===== config.mk =====
export PLATFORM = ihp-sg13g2
export DESIGN_NAME = sau_digit_mac_flat
export DESIGN_NICKNAME = d
export VERILOG_FILES = /design/src/rtl/sau_digit_mac_if.sv /design/src/rtl/sau_digit_mac.sv /design/src/flat_wrapper.sv
export SDC_FILE = /design/constraint.sdc
export NUM_CORES = 1
export LEC_CHECK = 0
export ABC_AREA = 1
export BUFFER_PORTS_ARGS = -buffer_cell sg13g2_buf_2
export CORE_ASPECT_RATIO = 2
export CORE_MARGIN = 24
export CORE_UTILIZATION = 40
export CTS_CLUSTER_DIAMETER = 40
export DETAILED_ROUTE_END_ITERATION = 12
export PLACE_DENSITY = 0.67
export SYNTH_ARGS = -nofsm -noshare
export SYNTH_HDL_FRONTEND = slang
export SYNTH_HIERARCHICAL = 1
export SYNTH_SLANG_ARGS = --single-unit

===== constraint.sdc =====
create_clock -name clk -period 4.2 [get_ports clk]
set_clock_uncertainty 0.2 [all_clocks]
set_input_delay 1.26 -clock clk [delete_from_list [all_inputs] [get_ports clk]]
set_output_delay 1.26 -clock clk [all_outputs]
set_load 0.03 [all_outputs]

===== src/rtl/sau_digit_mac_if.sv =====
// Handshake bundle for sau_digit_mac: tap input stream and accumulated-sum output stream.
interface sau_digit_mac_if #(
  parameter int unsigned WIDTH  = 20,
  parameter int unsigned COEF_W = 8,
  parameter int unsigned ACC_W  = 32
);
  logic                     in_valid;
  logic                     in_ready;
  logic signed [WIDTH-1:0]  in_sample;
  logic signed [COEF_W-1:0] in_coef;
  logic                     in_last;
  logic                     out_valid;
  logic                     out_ready;
  logic signed [ACC_W-1:0]  out_data;

  modport master (
    output in_valid, in_sample, in_coef, in_last, out_ready,
    input  in_ready, out_valid, out_data
  );

  modport slave (
    input  in_valid, in_sample, in_coef, in_last, out_ready,
    output in_ready, out_valid, out_data
  );
endinterface


===== src/rtl/sau_digit_mac.sv =====
// Radix-8 serial multiply-accumulate: octal coefficient digits (MSB first) select
// shift-and-add sample multiples from an internal sau, products summed until in_last.
module sau #(
  parameter int unsigned WIDTH = 20
) (
  input  logic signed [WIDTH-1:0] smp,
  output logic signed [WIDTH+2:0] m_c [8]
);
  localparam int unsigned MW = WIDTH + 3;

  logic signed [MW-1:0] x1;
  logic signed [MW-1:0] x2;
  logic signed [MW-1:0] x4;
  logic signed [MW-1:0] x8;

  assign x1 = MW'(smp);
  assign x2 = x1 <<< 1;
  assign x4 = x1 <<< 2;
  assign x8 = x1 <<< 3;

  // m_c[k] = (k+1) * smp using shifts and a single add/sub each
  assign m_c[0] = x1;
  assign m_c[1] = x2;
  assign m_c[2] = x2 + x1;
  assign m_c[3] = x4;
  assign m_c[4] = x4 + x1;
  assign m_c[5] = x4 + x2;
  assign m_c[6] = x8 - x1;
  assign m_c[7] = x8;
endmodule

module sau_digit_mac #(
  parameter int unsigned WIDTH  = 20,
  parameter int unsigned COEF_W = 8,
  parameter int unsigned ACC_W  = 32
) (
  input logic               clk,
  input logic               rst_n,
  sau_digit_mac_if.slave    bus
);
  localparam int unsigned NDIG  = (COEF_W + 2) / 3;
  localparam int unsigned DIG_W = (NDIG > 1) ? $clog2(NDIG) : 1;
  localparam int unsigned PW    = WIDTH + COEF_W;
  localparam int unsigned MW    = WIDTH + 3;
  localparam int unsigned PADW  = 3 * NDIG;

  typedef enum logic [1:0] {IDLE, DIGIT, ACC, DONE} state_t;

  state_t                   state_q, state_d;
  logic signed [WIDTH-1:0]  smp_q, smp_d;
  logic [COEF_W-1:0]        mag_q, mag_d;
  logic                     neg_q, neg_d;
  logic                     last_q, last_d;
  logic signed [PW-1:0]     part_q, part_d;
  logic [DIG_W-1:0]         dig_q, dig_d;
  logic signed [ACC_W-1:0]  acc_q, acc_d;
  logic signed [ACC_W-1:0]  out_data_q, out_data_d;
  logic                     in_ready_q, in_ready_d;
  logic                     out_valid_q, out_valid_d;

  logic signed [MW-1:0]     m_c [8];
  logic [PADW-1:0]          mag_pad_c;
  logic [2:0]               digit_c;
  logic signed [PW-1:0]     term_c;
  logic signed [ACC_W-1:0]  part_ext_c;
  logic signed [ACC_W-1:0]  acc_sum_c;

  sau #(.WIDTH(WIDTH)) u_sau (
    .smp (smp_q),
    .m_c (m_c)
  );

  // Current octal digit of the magnitude and the multiple it selects
  always_comb begin
    mag_pad_c  = PADW'(mag_q);
    digit_c    = 3'(mag_pad_c >> (32'(dig_q) * 32'd3));
    term_c     = '0;
    if (digit_c != 3'd0) begin
      term_c = PW'(m_c[digit_c - 3'd1]);
    end
    part_ext_c = ACC_W'(part_q);
    acc_sum_c  = neg_q ? (acc_q - part_ext_c) : (acc_q + part_ext_c);
  end

  always_comb begin
    state_d    = state_q;
    smp_d      = smp_q;
    mag_d      = mag_q;
    neg_d      = neg_q;
    last_d     = last_q;
    part_d     = part_q;
    dig_d      = dig_q;
    acc_d      = acc_q;
    out_data_d = out_data_q;
    unique case (state_q)
      IDLE: begin
        if (bus.in_valid && in_ready_q) begin
          smp_d   = bus.in_sample;
          neg_d   = bus.in_coef[COEF_W-1];
          mag_d   = bus.in_coef[COEF_W-1] ? (~bus.in_coef + 1'b1) : bus.in_coef;
          last_d  = bus.in_last;
          part_d  = '0;
          dig_d   = DIG_W'(NDIG - 1);
          state_d = DIGIT;
        end
      end
      DIGIT: begin
        part_d = (part_q <<< 3) + term_c;
        if (dig_q == '0) begin
          state_d = ACC;
        end else begin
          dig_d = dig_q - 1'b1;
        end
      end
      ACC: begin
        if (last_q) begin
          out_data_d = acc_sum_c;
          acc_d      = '0;
          state_d    = DONE;
        end else begin
          acc_d   = acc_sum_c;
          state_d = IDLE;
        end
      end
      DONE: begin
        if (bus.out_ready) begin
          state_d = IDLE;
        end
      end
      default: state_d = IDLE;
    endcase
    // Handshake flags are registered copies of the next-state decode
    in_ready_d  = (state_d == IDLE);
    out_valid_d = (state_d == DONE);
  end

  always_ff @(posedge clk or negedge rst_n) begin
    if (!rst_n) begin
      state_q     <= IDLE;
      smp_q       <= '0;
      mag_q       <= '0;
      neg_q       <= 1'b0;
      last_q      <= 1'b0;
      part_q      <= '0;
      dig_q       <= '0;
      acc_q       <= '0;
      out_data_q  <= '0;
      in_ready_q  <= 1'b1;
      out_valid_q <= 1'b0;
    end else begin
      state_q     <= state_d;
      smp_q       <= smp_d;
      mag_q       <= mag_d;
      neg_q       <= neg_d;
      last_q      <= last_d;
      part_q      <= part_d;
      dig_q       <= dig_d;
      acc_q       <= acc_d;
      out_data_q  <= out_data_d;
      in_ready_q  <= in_ready_d;
      out_valid_q <= out_valid_d;
    end
  end

  assign bus.in_ready  = in_ready_q;
  assign bus.out_valid = out_valid_q;
  assign bus.out_data  = out_data_q;
endmodule


===== src/flat_wrapper.sv =====
// flat-port wrapper written by rule: the top's interface ports become plain ports
module sau_digit_mac_flat 
#(
  parameter int unsigned WIDTH  = 20,
  parameter int unsigned COEF_W = 8,
  parameter int unsigned ACC_W  = 32
)
  (clk, rst_n, bus_in_valid, bus_in_sample, bus_in_coef, bus_in_last, bus_out_ready, bus_in_ready, bus_out_valid, bus_out_data);
  sau_digit_mac_if #(.WIDTH(WIDTH), .COEF_W(COEF_W), .ACC_W(ACC_W)) bus_i ();
  input logic clk;
  input logic rst_n;
  input wire logic [$bits(bus_i.in_valid)-1:0] bus_in_valid;
  input wire logic [$bits(bus_i.in_sample)-1:0] bus_in_sample;
  input wire logic [$bits(bus_i.in_coef)-1:0] bus_in_coef;
  input wire logic [$bits(bus_i.in_last)-1:0] bus_in_last;
  input wire logic [$bits(bus_i.out_ready)-1:0] bus_out_ready;
  output wire logic [$bits(bus_i.in_ready)-1:0] bus_in_ready;
  output wire logic [$bits(bus_i.out_valid)-1:0] bus_out_valid;
  output wire logic [$bits(bus_i.out_data)-1:0] bus_out_data;
  assign bus_i.in_valid = bus_in_valid;
  assign bus_i.in_sample = bus_in_sample;
  assign bus_i.in_coef = bus_in_coef;
  assign bus_i.in_last = bus_in_last;
  assign bus_i.out_ready = bus_out_ready;
  assign bus_in_ready = bus_i.in_ready;
  assign bus_out_valid = bus_i.out_valid;
  assign bus_out_data = bus_i.out_data;
  sau_digit_mac #(.WIDTH(WIDTH), .COEF_W(COEF_W), .ACC_W(ACC_W)) u_core (.clk(clk), .rst_n(rst_n), .bus(bus_i));
endmodule

* Yosys cells after proc, flatten, opt, wreduce, memory -nomap -nowiden
Index checks and enable logic that the tools add are counted.
Storage, ports and cells: word-level logic and storage cells 59, output and inout bits 34, input bits 33, bits in registers 128
Operators by class: multiplexer cells 17, add/subtract/negate cells 10, reductions and logical operators 10, equal/unequal tests 6, bitwise logic cells 2, magnitude comparators 1, shift-type cells 1, multiply operators 1
Operators with widths (count):
- 23-bit binary-select mux with 3-bit select | 1
- 32-bit 2-to-1 mux | 2
- 28-bit 2-to-1 mux | 2
- 28-bit one-hot mux with 2 select lines | 1
- 23-bit 2-to-1 mux | 2
- 32-bit by 28-bit adder with 32-bit output | 1
- 32-bit by 28-bit subtractor with 32-bit output | 1
- 28-bit adder | 1
- 22-bit by 20-bit adder with 23-bit output | 1
- 22-bit by 21-bit adder with 23-bit output | 1
- 23-bit by 20-bit subtractor with 23-bit output | 1
- 21-bit by 20-bit adder with 22-bit output | 1
- 2-bit 2-to-1 mux | 6
- 8-bit by 1-bit adder with 8-bit output, second input constant | 1
- 8-bit 2-to-1 mux | 1
- 8-bit inverter | 1
- 2-bit one-hot mux with 4 select lines | 1
- 8-bit by 4-bit >> shifter with 3-bit output | 1
- 2-bit equality test, second input constant | 3
- 2-bit zero test | 3
- 2-bit AND reduction | 3
- 4-bit >= comparator, second input constant | 1
- 2-bit by 2-bit multiplier with 4-bit output, second input constant | 1
- 3-bit inverter with 4-bit output | 1
- 10 further kinds | 10

* Logic depth before layout (Yosys ltp)
Gate-level depths: netlist of run 1.
depth after elaboration 10, depth in mapped cells 42, gate-level depth less buffers 41

* By module
Netlist of run 1, hierarchy kept.
Modules (own cells, without submodules):
- sau_digit_mac | area an instance 16518.8 um^2, cells each 1253, times used 1, seq. area each 6270.6 um^2
- sau | area an instance 4766.1 um^2, cells each 538, times used 1, seq. area each 0.0 um^2

* Worst setup path before layout of run 1
OpenSTA, ideal clock, no wires.
path kind reg-to-reg, start point reg u_core.smp_q[2], end point reg u_core.part_q[27], slack 1.052 ns, data arrival time 2.829 ns, cell stages (with the launch flop) 39, data required time 3.880 ns, cell sequence dfrbpq_1 buf_16 nor2_1 nor2_2 o21ai_1 nor2b_1 nor2b_2 nand2_1 nand4_1 nand2_2 o21ai_1 nand3b_1 nand2_1 inv_1 o21ai_1 nand4_1 nand2_1 nand3_1 [3 not listed] a221oi_1 o21ai_1 nand2_1 inv_1 nor2_1 inv_1 nor2b_1 nand3_1 nand2_2 nand2_1 nand2_2 nand2_2 nand2_2 nand4_1 nand2_1 nand2_1 nand3_1 nand2_1
RTL lines:
- from (decl) | line sau_digit_mac.sv:50 | logic signed [WIDTH-1:0] smp_q, smp_d;
- from (signal assigned) | line sau_digit_mac.sv:152 | smp_q <= smp_d;
- to (signal assigned) | line sau_digit_mac.sv:156 | part_q <= part_d;
- to (decl) | line sau_digit_mac.sv:54 | logic signed [PW-1:0] part_q, part_d;

* Worst setup path in the final report of run 1
start point reg u_core.dig_q[0], end point reg u_core.part_q[26]
On the way: word-level cells in the longest chain between the ends 10, elaborated cells between the ends (all ways) 11
RTL lines:
- from (decl) | line sau_digit_mac.sv:55 | logic [DIG_W-1:0] dig_q, dig_d;
- from (signal assigned) | line sau_digit_mac.sv:157 | dig_q <= dig_d;
- 2-bit by 2-bit multiplier with 4-bit output (*) | line sau_digit_mac.sv:76 | digit_c = 3'(mag_pad_c >> (32'(dig_q) * 32'd3));
- 8-bit by 4-bit >> shifter with 3-bit output (*) | line sau_digit_mac.sv:76
- 3-bit by 1-bit subtractor with 3-bit output | line sau_digit_mac.sv:79 | term_c = PW'(m_c[digit_c - 3'd1]);
- 3-bit inverter with 4-bit output (not written as such) | line sau_digit_mac.sv:79
- 23-bit binary-select mux with 3-bit select | line sau_digit_mac.sv:79
- 23-bit 2-to-1 mux (not written as such) (2 in series) | line sau_digit_mac.sv:79
- 28-bit 2-to-1 mux (*) | line sau_digit_mac.sv:78 | if (digit_c != 3'd0) begin
- 28-bit adder (*) | line sau_digit_mac.sv:108 | part_d = (part_q <<< 3) + term_c;
- 28-bit one-hot mux with 2 select lines (*) | line sau_digit_mac.sv:95 | unique case (state_q)
Mark *: on every way between the ends. The rest lies on a longest branch, timed or not. The select of a mux whose other input is x is not followed. A chain may end at the register's enable or synchronous reset.

==> results_dict.tcl, run 1 <==
set metrics [dict create \
    die-area_um2 78500 \
    wl_mm 41.92 \
    max_freq_ghz 0.2699 \
    finalCritPeriodShare 0.8822 \
    required_ns 4.16 \
    cts_buffer_depth 3 \
    gp_congestion 0.4892 \
    maxCapViolCount 0 \
    vias_per_cell 6.077 \
    chipWidth_um 210.5 \
    fin_setup_tns_ns 0 \
    route.detailed.drc 0 \
    portBuffers 66 \
    grt_pass1_vias 10461 \
    num-nets-final 1874 \
    hold_buffers 0 \
    crit_path_max_incr_delay_ns 0.39 \
    endpoint_kind "flop" \
    ys_warn_count 5 \
    grt_use_total 0.07092 \
    status "complete, but fails checks" \
    htreeDepth 5 \
    cts_tree "built" \
    critPathMaxFanout 8 \
    clkSinkCount 128 \
    initial_utilization 0.4052 \
    startpoint_type "flop" \
    area_delta_synth_final_pct 11.08 \
    crit_family "simple AND/OR/NAND/NOR gates" \
    pin_count 67 \
    rsz0062_at_grt "no" \
    worstSkewPairLatency_ns 0.29 \
    violations "max-fanout violations" \
    drv_fanout 1 \
    vias 11175 \
    dr.pass1.iters 5 \
    dieHeight_um 373.0 \
    arrival_ns 3.66 \
    setup-violations-final 0 \
    slew_violations 0 \
    grt_max_degree 17 \
    syn_area_um2 21120 \
    crit_type "flop to flop" \
    path_common_cell "nand2_2" \
    drive_gt1_frac 0.1332 \
    fp-row-count 85 \
    maxSlewHeadroom 0.8108 \
    synth_area_per_cell_um2 11.95 \
    synthCells 1768 \
    worstMarginPinSlew_ns 0.4743 \
    hpwlAfterDp_mm 34.04 \
    grt_overflow_total 0 \
    path_clk_slew_ns 0.02 \
    fill_cells 3257 \
    hold_violations 0 \
    wl_per_cell_um 22.79 \
    core_um2 52130 \
    num_tap_cells 0 \
    root_buffer "buf_16" \
    cts_resized 0 \
    cts-buffers-inserted 49 \
    slowest_stage "xnor2_1" \
    grt_pass1_wl_mm 66.63 \
    antenna_found_initial 0 \
    min_path_type "flop to flop" \
    drt_iter0_markers 749 \
    diodes 0 \
    drtAntennaViolNets 0 \
    cp_num_buf_inv 1 \
    fin_crit_ns 3.705 \
    postCtsSetupRepairBufs 0 \
]
[layout by cell type (no fill, tap or decap), drive strengths merged]
master and instances:
a21o 17, a21oi 109, a221oi 7, a22oi 45
and2 2, buf 235, dfrbpq 128, inv 191
mux2 36, nand2 401, nand2b 63, nand3 92
nand3b 11, nand4 14, nor2 160, nor2b 37
nor3 8, o21ai 140, or2 2, tielo 4
xnor2 80, xor2 57
[layout make-up]
type	count	area, um^2	area share
flip-flops and latches	128	6271	0.2673
tie cells	4	29.03	0.001237
inverters	191	1119	0.04772
repair buffers	186	1470	0.06264
multi-input cells	1281	12350	0.5264
clock buffers	49	2223	0.09474
[worst reg2reg max path, delay by kind of cell, from the launching register on]
| family | cells | stage delay [ns] |
|---|---|---|
| compound gates | 3 | 0.41 |
| buf+inv | 1 | 0.06 |
| xor+xnor | 1 | 0.39 |
| flops | 1 | 0.25 |
| simple gates | 27 | 2.25 |
[registers in the layout, indices dropped and copies added (netlist names)]
| name | count |
|---|---|
| u_core/acc_q | 32 |
| u_core/bus.out_data | 32 |
| u_core/part_q | 28 |
| u_core/smp_q | 20 |
| u_core/mag_q | 8 |
| u_core/dig_q | 2 |
| u_core/state_q | 2 |
| u_core/bus.in_ready | 1 |
| u_core/bus.out_valid | 1 |
| u_core/last_q | 1 |
| u_core/neg_q | 1 |
[layer usage]
metal | track usage | vias up | routed length, um
Metal5 | 0 | - | 0
Metal4 | 0.002400 | 0 | 2697
Metal3 | 0.08329 | 394 | 13980
Metal2 | 0.2134 | 4945 | 25240
Metal1 | - | 5836 | -
[worst paths after layout]
path                                         start                 endpoint  slack [ns]  depth (start not counted)
max                                u_core/dig_q[0]        u_core/part_q[26]        0.49                         32
min                        u_core/bus.out_data[30]  u_core/bus.out_data[30]        0.09                          2
max reg2reg                        u_core/dig_q[0]        u_core/part_q[26]        0.49                         32
min reg2reg                u_core/bus.out_data[30]  u_core/bus.out_data[30]        0.09                          2
max in group asynchronous                    rst_n        u_core/part_q[15]        2.00                          4
min in group asynchronous                    rst_n   u_core/bus.out_data[2]        1.01                          1
[through the flow]
step             util  cell area, um^2  setup WS [ns]  hold WS, ns  std cells
2_1_floorplan       -            21140          1.060      0.06752       1771
3_3_place_gp   0.4074            21240         0.6287      0.08390       1790
3_5_place_dp   0.4074            21240         0.5361      0.09021       1790
4_1_cts        0.4501            23460         0.5105      0.09639       1839
5_1_grt        0.4501            23460        0.09669       0.1048       1839
6_report       0.4501            23460         0.4946      0.09245       1839
Power of run 1 is left out: the tool's default activity adds up to more than one toggle a clock period on the data nets, which glitch-free logic cannot reach.
==> run 2, diff against run 1 <==
--- a/config.mk
+++ b/config.mk
@@ -7,12 +7,14 @@
 export LEC_CHECK = 0
 export ABC_AREA = 1
 export BUFFER_PORTS_ARGS = -buffer_cell sg13g2_buf_2
+export CELL_PAD_IN_SITES_DETAIL_PLACEMENT = 2
+export CELL_PAD_IN_SITES_GLOBAL_PLACEMENT = 2
 export CORE_ASPECT_RATIO = 2
 export CORE_MARGIN = 24
-export CORE_UTILIZATION = 40
+export CORE_UTILIZATION = 39
 export CTS_CLUSTER_DIAMETER = 40
 export DETAILED_ROUTE_END_ITERATION = 12
-export PLACE_DENSITY = 0.67
+export PLACE_DENSITY = 0.94
 export SYNTH_ARGS = -nofsm -noshare
 export SYNTH_HDL_FRONTEND = slang
 export SYNTH_HIERARCHICAL = 1
==> run 2 against run 1 <==
The flow still finishes with violations (max-fanout violations). First-iteration DRC count up 21%. Non-clock buffer count increased by 7. Design area increased by 0.69%. Via count grew 11%. Final cell count increased by 0.38%. Global-route usage is 2.9 points higher. Wire length increased by 49%. Die area up 2.1%. Critical path depth grew 2. Sequential share of layout area decreased by 0.14 points. Critical path type unchanged. Largest cell class unchanged.
==> results_dict.tcl, run 2 (synthesized netlist as in run 1, its figures left out) <==
set metrics [dict create \
    path_clk_slew_ns 0.02 \
    drive_gt1_frac 0.1468 \
    num_tap_cells 0 \
    hpwlAfterDp_mm 46.13 \
    grt_pass1_vias 12048 \
    final_common_cell "nand2_1" \
    route.detailed.drc 0 \
    grt_use_total 0.09947 \
    grt_pass1_wl_mm 91.64 \
    area_delta_synth_final_pct 11.85 \
    fin_crit_ns 3.988 \
    pin_count 67 \
    crit_path_max_incr_delay_ns 0.21 \
    gp_congestion 0.4948 \
    drt_iter0_markers 906 \
    crit_family "simple AND/OR/NAND/NOR gates" \
    register_area_um2 6280 \
    dieHeight_um 377.1 \
    portBuffers 66 \
    drtAntennaViolNets 0 \
    max_freq_ghz 0.2507 \
    maxSlewHeadroom 0.8176 \
    mostFrequentLayoutCells "nand2_1, inv_1, o21ai_1" \
    hold_violations 0 \
    dp_slack_ns 0.2779 \
    slowest_stage "dfrbpq_1" \
    finalCritPeriodShare 0.9496 \
    min_path_type "flop to flop" \
    maxCapViolCount 0 \
    crit_type "flop to flop" \
    status "complete, but fails checks" \
    cts-buffers-inserted 49 \
    grt_overflow_total 0 \
    slew_violations 0 \
    clkSinkCount 128 \
    endpoint_kind "flop" \
    cp_num_buf_inv 2 \
    multiInputGateArea_um2 12390 \
    required_ns 4.14 \
    violations "max-fanout violations" \
    diodes 0 \
    die-area_um2 80150 \
    drv_fanout 1 \
    chipWidth_um 212.6 \
    num-nets-final 1881 \
    antenna_found_initial 0 \
    htreeDepth 5 \
    initial_utilization 0.3958 \
    core_um2 53370 \
    worstSkewPairLatency_ns 0.31 \
    setup-violations-final 0 \
    wl_mm 62.57 \
    arrival_ns 3.93 \
    startpoint_type "flop" \
    grt_max_degree 17 \
    wl_per_cell_um 33.90 \
    dr.pass1.iters 4 \
    critPathMaxFanout 8 \
    cts_tree "built" \
    root_buffer "buf_16" \
    vias_per_cell 6.740 \
    fp-row-count 86 \
    vias 12442 \
    cts_buffer_depth 3 \
    worstMarginPinSlew_ns 0.4573 \
    fill_cells 3681 \
    setup_ws_ns 0.2116 \
]
run 2: cell count changes in the layout (fill, tap and decap cells not counted), sizes merged:
cell	previous run	this run
buf	235	242
run 2: routing by layer:
layer   GRT usage  vias to the layer above  wire length [um]
Metal4    0.01147                        0              5537
Metal3     0.1042                      575             18790
Metal2     0.3048                     6018             38240
Metal1          -                     5849                 -
Metal5          0                        -                 0
run 2: area by class of cell:
cell class / instances / area share
flip-flops and latches: 128 / 0.2658
clock buffers: 49 / 0.09409
multi-input cells: 1281 / 0.5245
tie cells: 4 / 0.001229
inverters: 191 / 0.04739
repair buffers: 193 / 0.06698
run 2: stage by stage:
step | TNS [ns] | area, um^2 | cells | utilization | hold slack, ns
detailed placement | 0 | 21210 | 1786 | 0.3975 | 0.08295
floorplan | 0 | 21140 | 1771 | - | 0.06752
CTS | 0 | 23430 | 1835 | 0.4391 | 0.09654
global placement | 0 | 21210 | 1786 | 0.3975 | 0.07946
finish | 0 | 23620 | 1846 | 0.4426 | 0.1000
global route | -0.3510 | 23620 | 1846 | 0.4426 | 0.1124
run 2: timing repair:
action,4_1_cts,5_1_grt
endpoints found under the setup margin,0,14
hold endpoints to repair,0,0
setup buffers,0,11
hold buffers,0,0
resized for setup,0,27
run 2: final timing paths:
check                                        start                       to  slack (ns)  cells past startpoint
setup / recovery                   u_core/smp_q[1]        u_core/part_q[25]        0.21                     34
setup reg to reg                   u_core/smp_q[1]        u_core/part_q[25]        0.21                     34
hold / removal             u_core/bus.out_data[23]  u_core/bus.out_data[23]        0.10                      2
max in group asynchronous                    rst_n        u_core/part_q[27]        1.80                      4
hold reg to reg            u_core/bus.out_data[23]  u_core/bus.out_data[23]        0.10                      2
min in group asynchronous                    rst_n          u_core/smp_q[3]        1.05                      1
run 2: worst register-to-register path: cells and delay by family (launching register included):
family / cells / stage delay, ns
simple gates: 25 / 2.36
compound gates: 7 / 0.82
flops: 1 / 0.21
buf+inv: 2 / 0.25
Power of run 2 is left out for the same reason.
==> run 3, diff against run 2 <==
==> constraint.sdc (replaced) <==
create_clock -name clk -period 4.16 [get_ports clk]
set_clock_uncertainty 0.2 [all_clocks]
set_input_delay 1.248 -clock clk [delete_from_list [all_inputs] [get_ports clk]]
set_output_delay 1.248 -clock clk [all_outputs]
set_load 0.03 [all_outputs]
==> run 3 against run 2 <==
The flow still finishes with violations (max-fanout violations). Worst hold slack about the same. Register-to-register slack worse by 0.20 ns. Critical path depth up 7. Core utilization up 0.47 points. Worst setup slack worse by 0.20 ns. Critical endpoint is now u_core/part_q[27]. Highest routed layer is now Metal5.
==> results_dict.tcl, run 3 (synthesized netlist as in run 1, its figures left out) <==
set metrics [dict create \
    multiInputGateArea_um2 12420 \
    slowest_stage "dfrbpq_2" \
    portBuffers 66 \
    grt_use_total 0.1061 \
    dieHeight_um 377.1 \
    hold_violations 0 \
    grt_max_degree 17 \
    status "complete, but fails checks" \
    grt_pass1_wl_mm 96.67 \
    cts_buffer_depth 3 \
    dpl_cell_area_um2 21220 \
    route.metal4.wl_mm 8.148 \
    drt_iter0_markers 1085 \
    setup-violations-final 0 \
    required_ns 4.14 \
    diodes 0 \
    pin_count 67 \
    fin_crit_ns 4.152 \
    startpoint_type "flop" \
    initial_utilization 0.3958 \
    gp_congestion 0.4922 \
    grt_overflow_total 0 \
    num_tap_cells 0 \
    route.detailed.drc 0 \
    cts_tree "built" \
    drive_gt1_frac 0.1522 \
    maxCapViolCount 0 \
    fill_cells 3689 \
    hold_buffers 0 \
    area_delta_synth_final_pct 13.02 \
    finalCritPeriodShare 0.9980 \
    hpwlAfterDp_mm 46.73 \
    endpoint_kind "flop" \
    htreeDepth 5 \
    crit_type "flop to flop" \
    whs_ns 0.1002 \
    grt_pass1_vias 12444 \
    mostFrequentLayoutCells "nand2_1, inv_1, o21ai_1, buf_1, nor2_1" \
    cts-buffers-inserted 49 \
    antenna_found_initial 0 \
    drtAntennaViolNets 0 \
    die-area_um2 80150 \
    crit_path_max_incr_delay_ns 0.24 \
    wl_per_cell_um 36.95 \
    drv_fanout 1 \
    critPathMaxFanout 7 \
    core_um2 53370 \
    violations "max-fanout violations" \
    slew_violations 0 \
    metal2Wirelength_mm 40.46 \
    root_buffer "buf_16" \
    dr.pass1.iters 5 \
    fp-row-count 86 \
    max_freq_ghz 0.2409 \
    chipWidth_um 212.6 \
    num-nets-final 1908 \
    path_clk_slew_ns 0.02 \
    wl_mm 69.21 \
    finalInstanceArea_um2 23870 \
    vias 13460 \
    register_area_um2 6281 \
    final_common_cell "nand2_1" \
    dr_wl_metal3_mm 20.57 \
    worstMarginPinSlew_ns 0.3790 \
    final_util 0.4473 \
    vias_per_cell 7.186 \
    min_path_type "flop to flop" \
    clkSinkCount 128 \
    arrival_ns 4.14 \
    worstSkewPairLatency_ns 0.32 \
    maxSlewHeadroom 0.8489 \
]
-- run 3: changes by cell type in the layout (fill, tap and decap cells not counted), sizes merged --
cell	delta
buf	+27
-- run 3: cell type report --
type                       count  share of cell area
clock buffer                  49             0.09311
sequential                   128              0.2632
multi-input combinational   1281              0.5205
tie                            4            0.001216
inverter                     191             0.04720
timing repair buffer         220             0.07479
-- run 3: what timing repair did --
action / 4_1_cts / 5_1_grt
gates resized for setup: 3 / 40
setup endpoints to repair: 2 / 19
setup buffers: 0 / 37
pin swaps: 0 / 16
-- run 3: worst paths after layout --
| check | startpoint | to | slack [ns] | cells after the start |
|---|---|---|---|---|
| setup / recovery | u_core/smp_q[3] | u_core/part_q[27] | 0.008 | 41 |
| setup reg to reg | u_core/smp_q[3] | u_core/part_q[27] | 0.008 | 41 |
| hold / removal | u_core/bus.out_data[20] | u_core/bus.out_data[20] | 0.10 | 2 |
| min in group asynchronous | rst_n | u_core/smp_q[12] | 1.07 | 1 |
| hold reg to reg | u_core/bus.out_data[20] | u_core/bus.out_data[20] | 0.10 | 2 |
| max in group asynchronous | rst_n | u_core/acc_q[18] | 1.85 | 4 |
-- run 3: worst max-delay path: cells and delay by family (launching register included) --
family	cells	cell delay, ns
AO/OA/AOI/OAI	4	0.39
buffers and inverters	3	0.24
flip-flops	1	0.24
AND/OR/NAND/NOR	34	2.98
-- run 3: metal layers --
layer	vias to the layer above	share of wire	track usage
Metal2	6688	0.58	0.3244
Metal1	5905	-	-
Metal4	10	0.12	0.01628
Metal5	-	0.00036	0
Metal3	857	0.30	0.1087
-- run 3: per-stage QoR --
| step | setup TNS, ns | worst slack (ns) | cells |
|---|---|---|---|
| global placement | 0 | 0.3933 | 1787 |
| CTS | 0 | 0.01143 | 1836 |
| finish | 0 | 0.008448 | 1873 |
| global route | -0.8966 | -0.2166 | 1873 |
| detailed placement | 0 | 0.2556 | 1787 |
| floorplan | 0 | 1.020 | 1771 |
Power of run 3 is left out for the same reason.
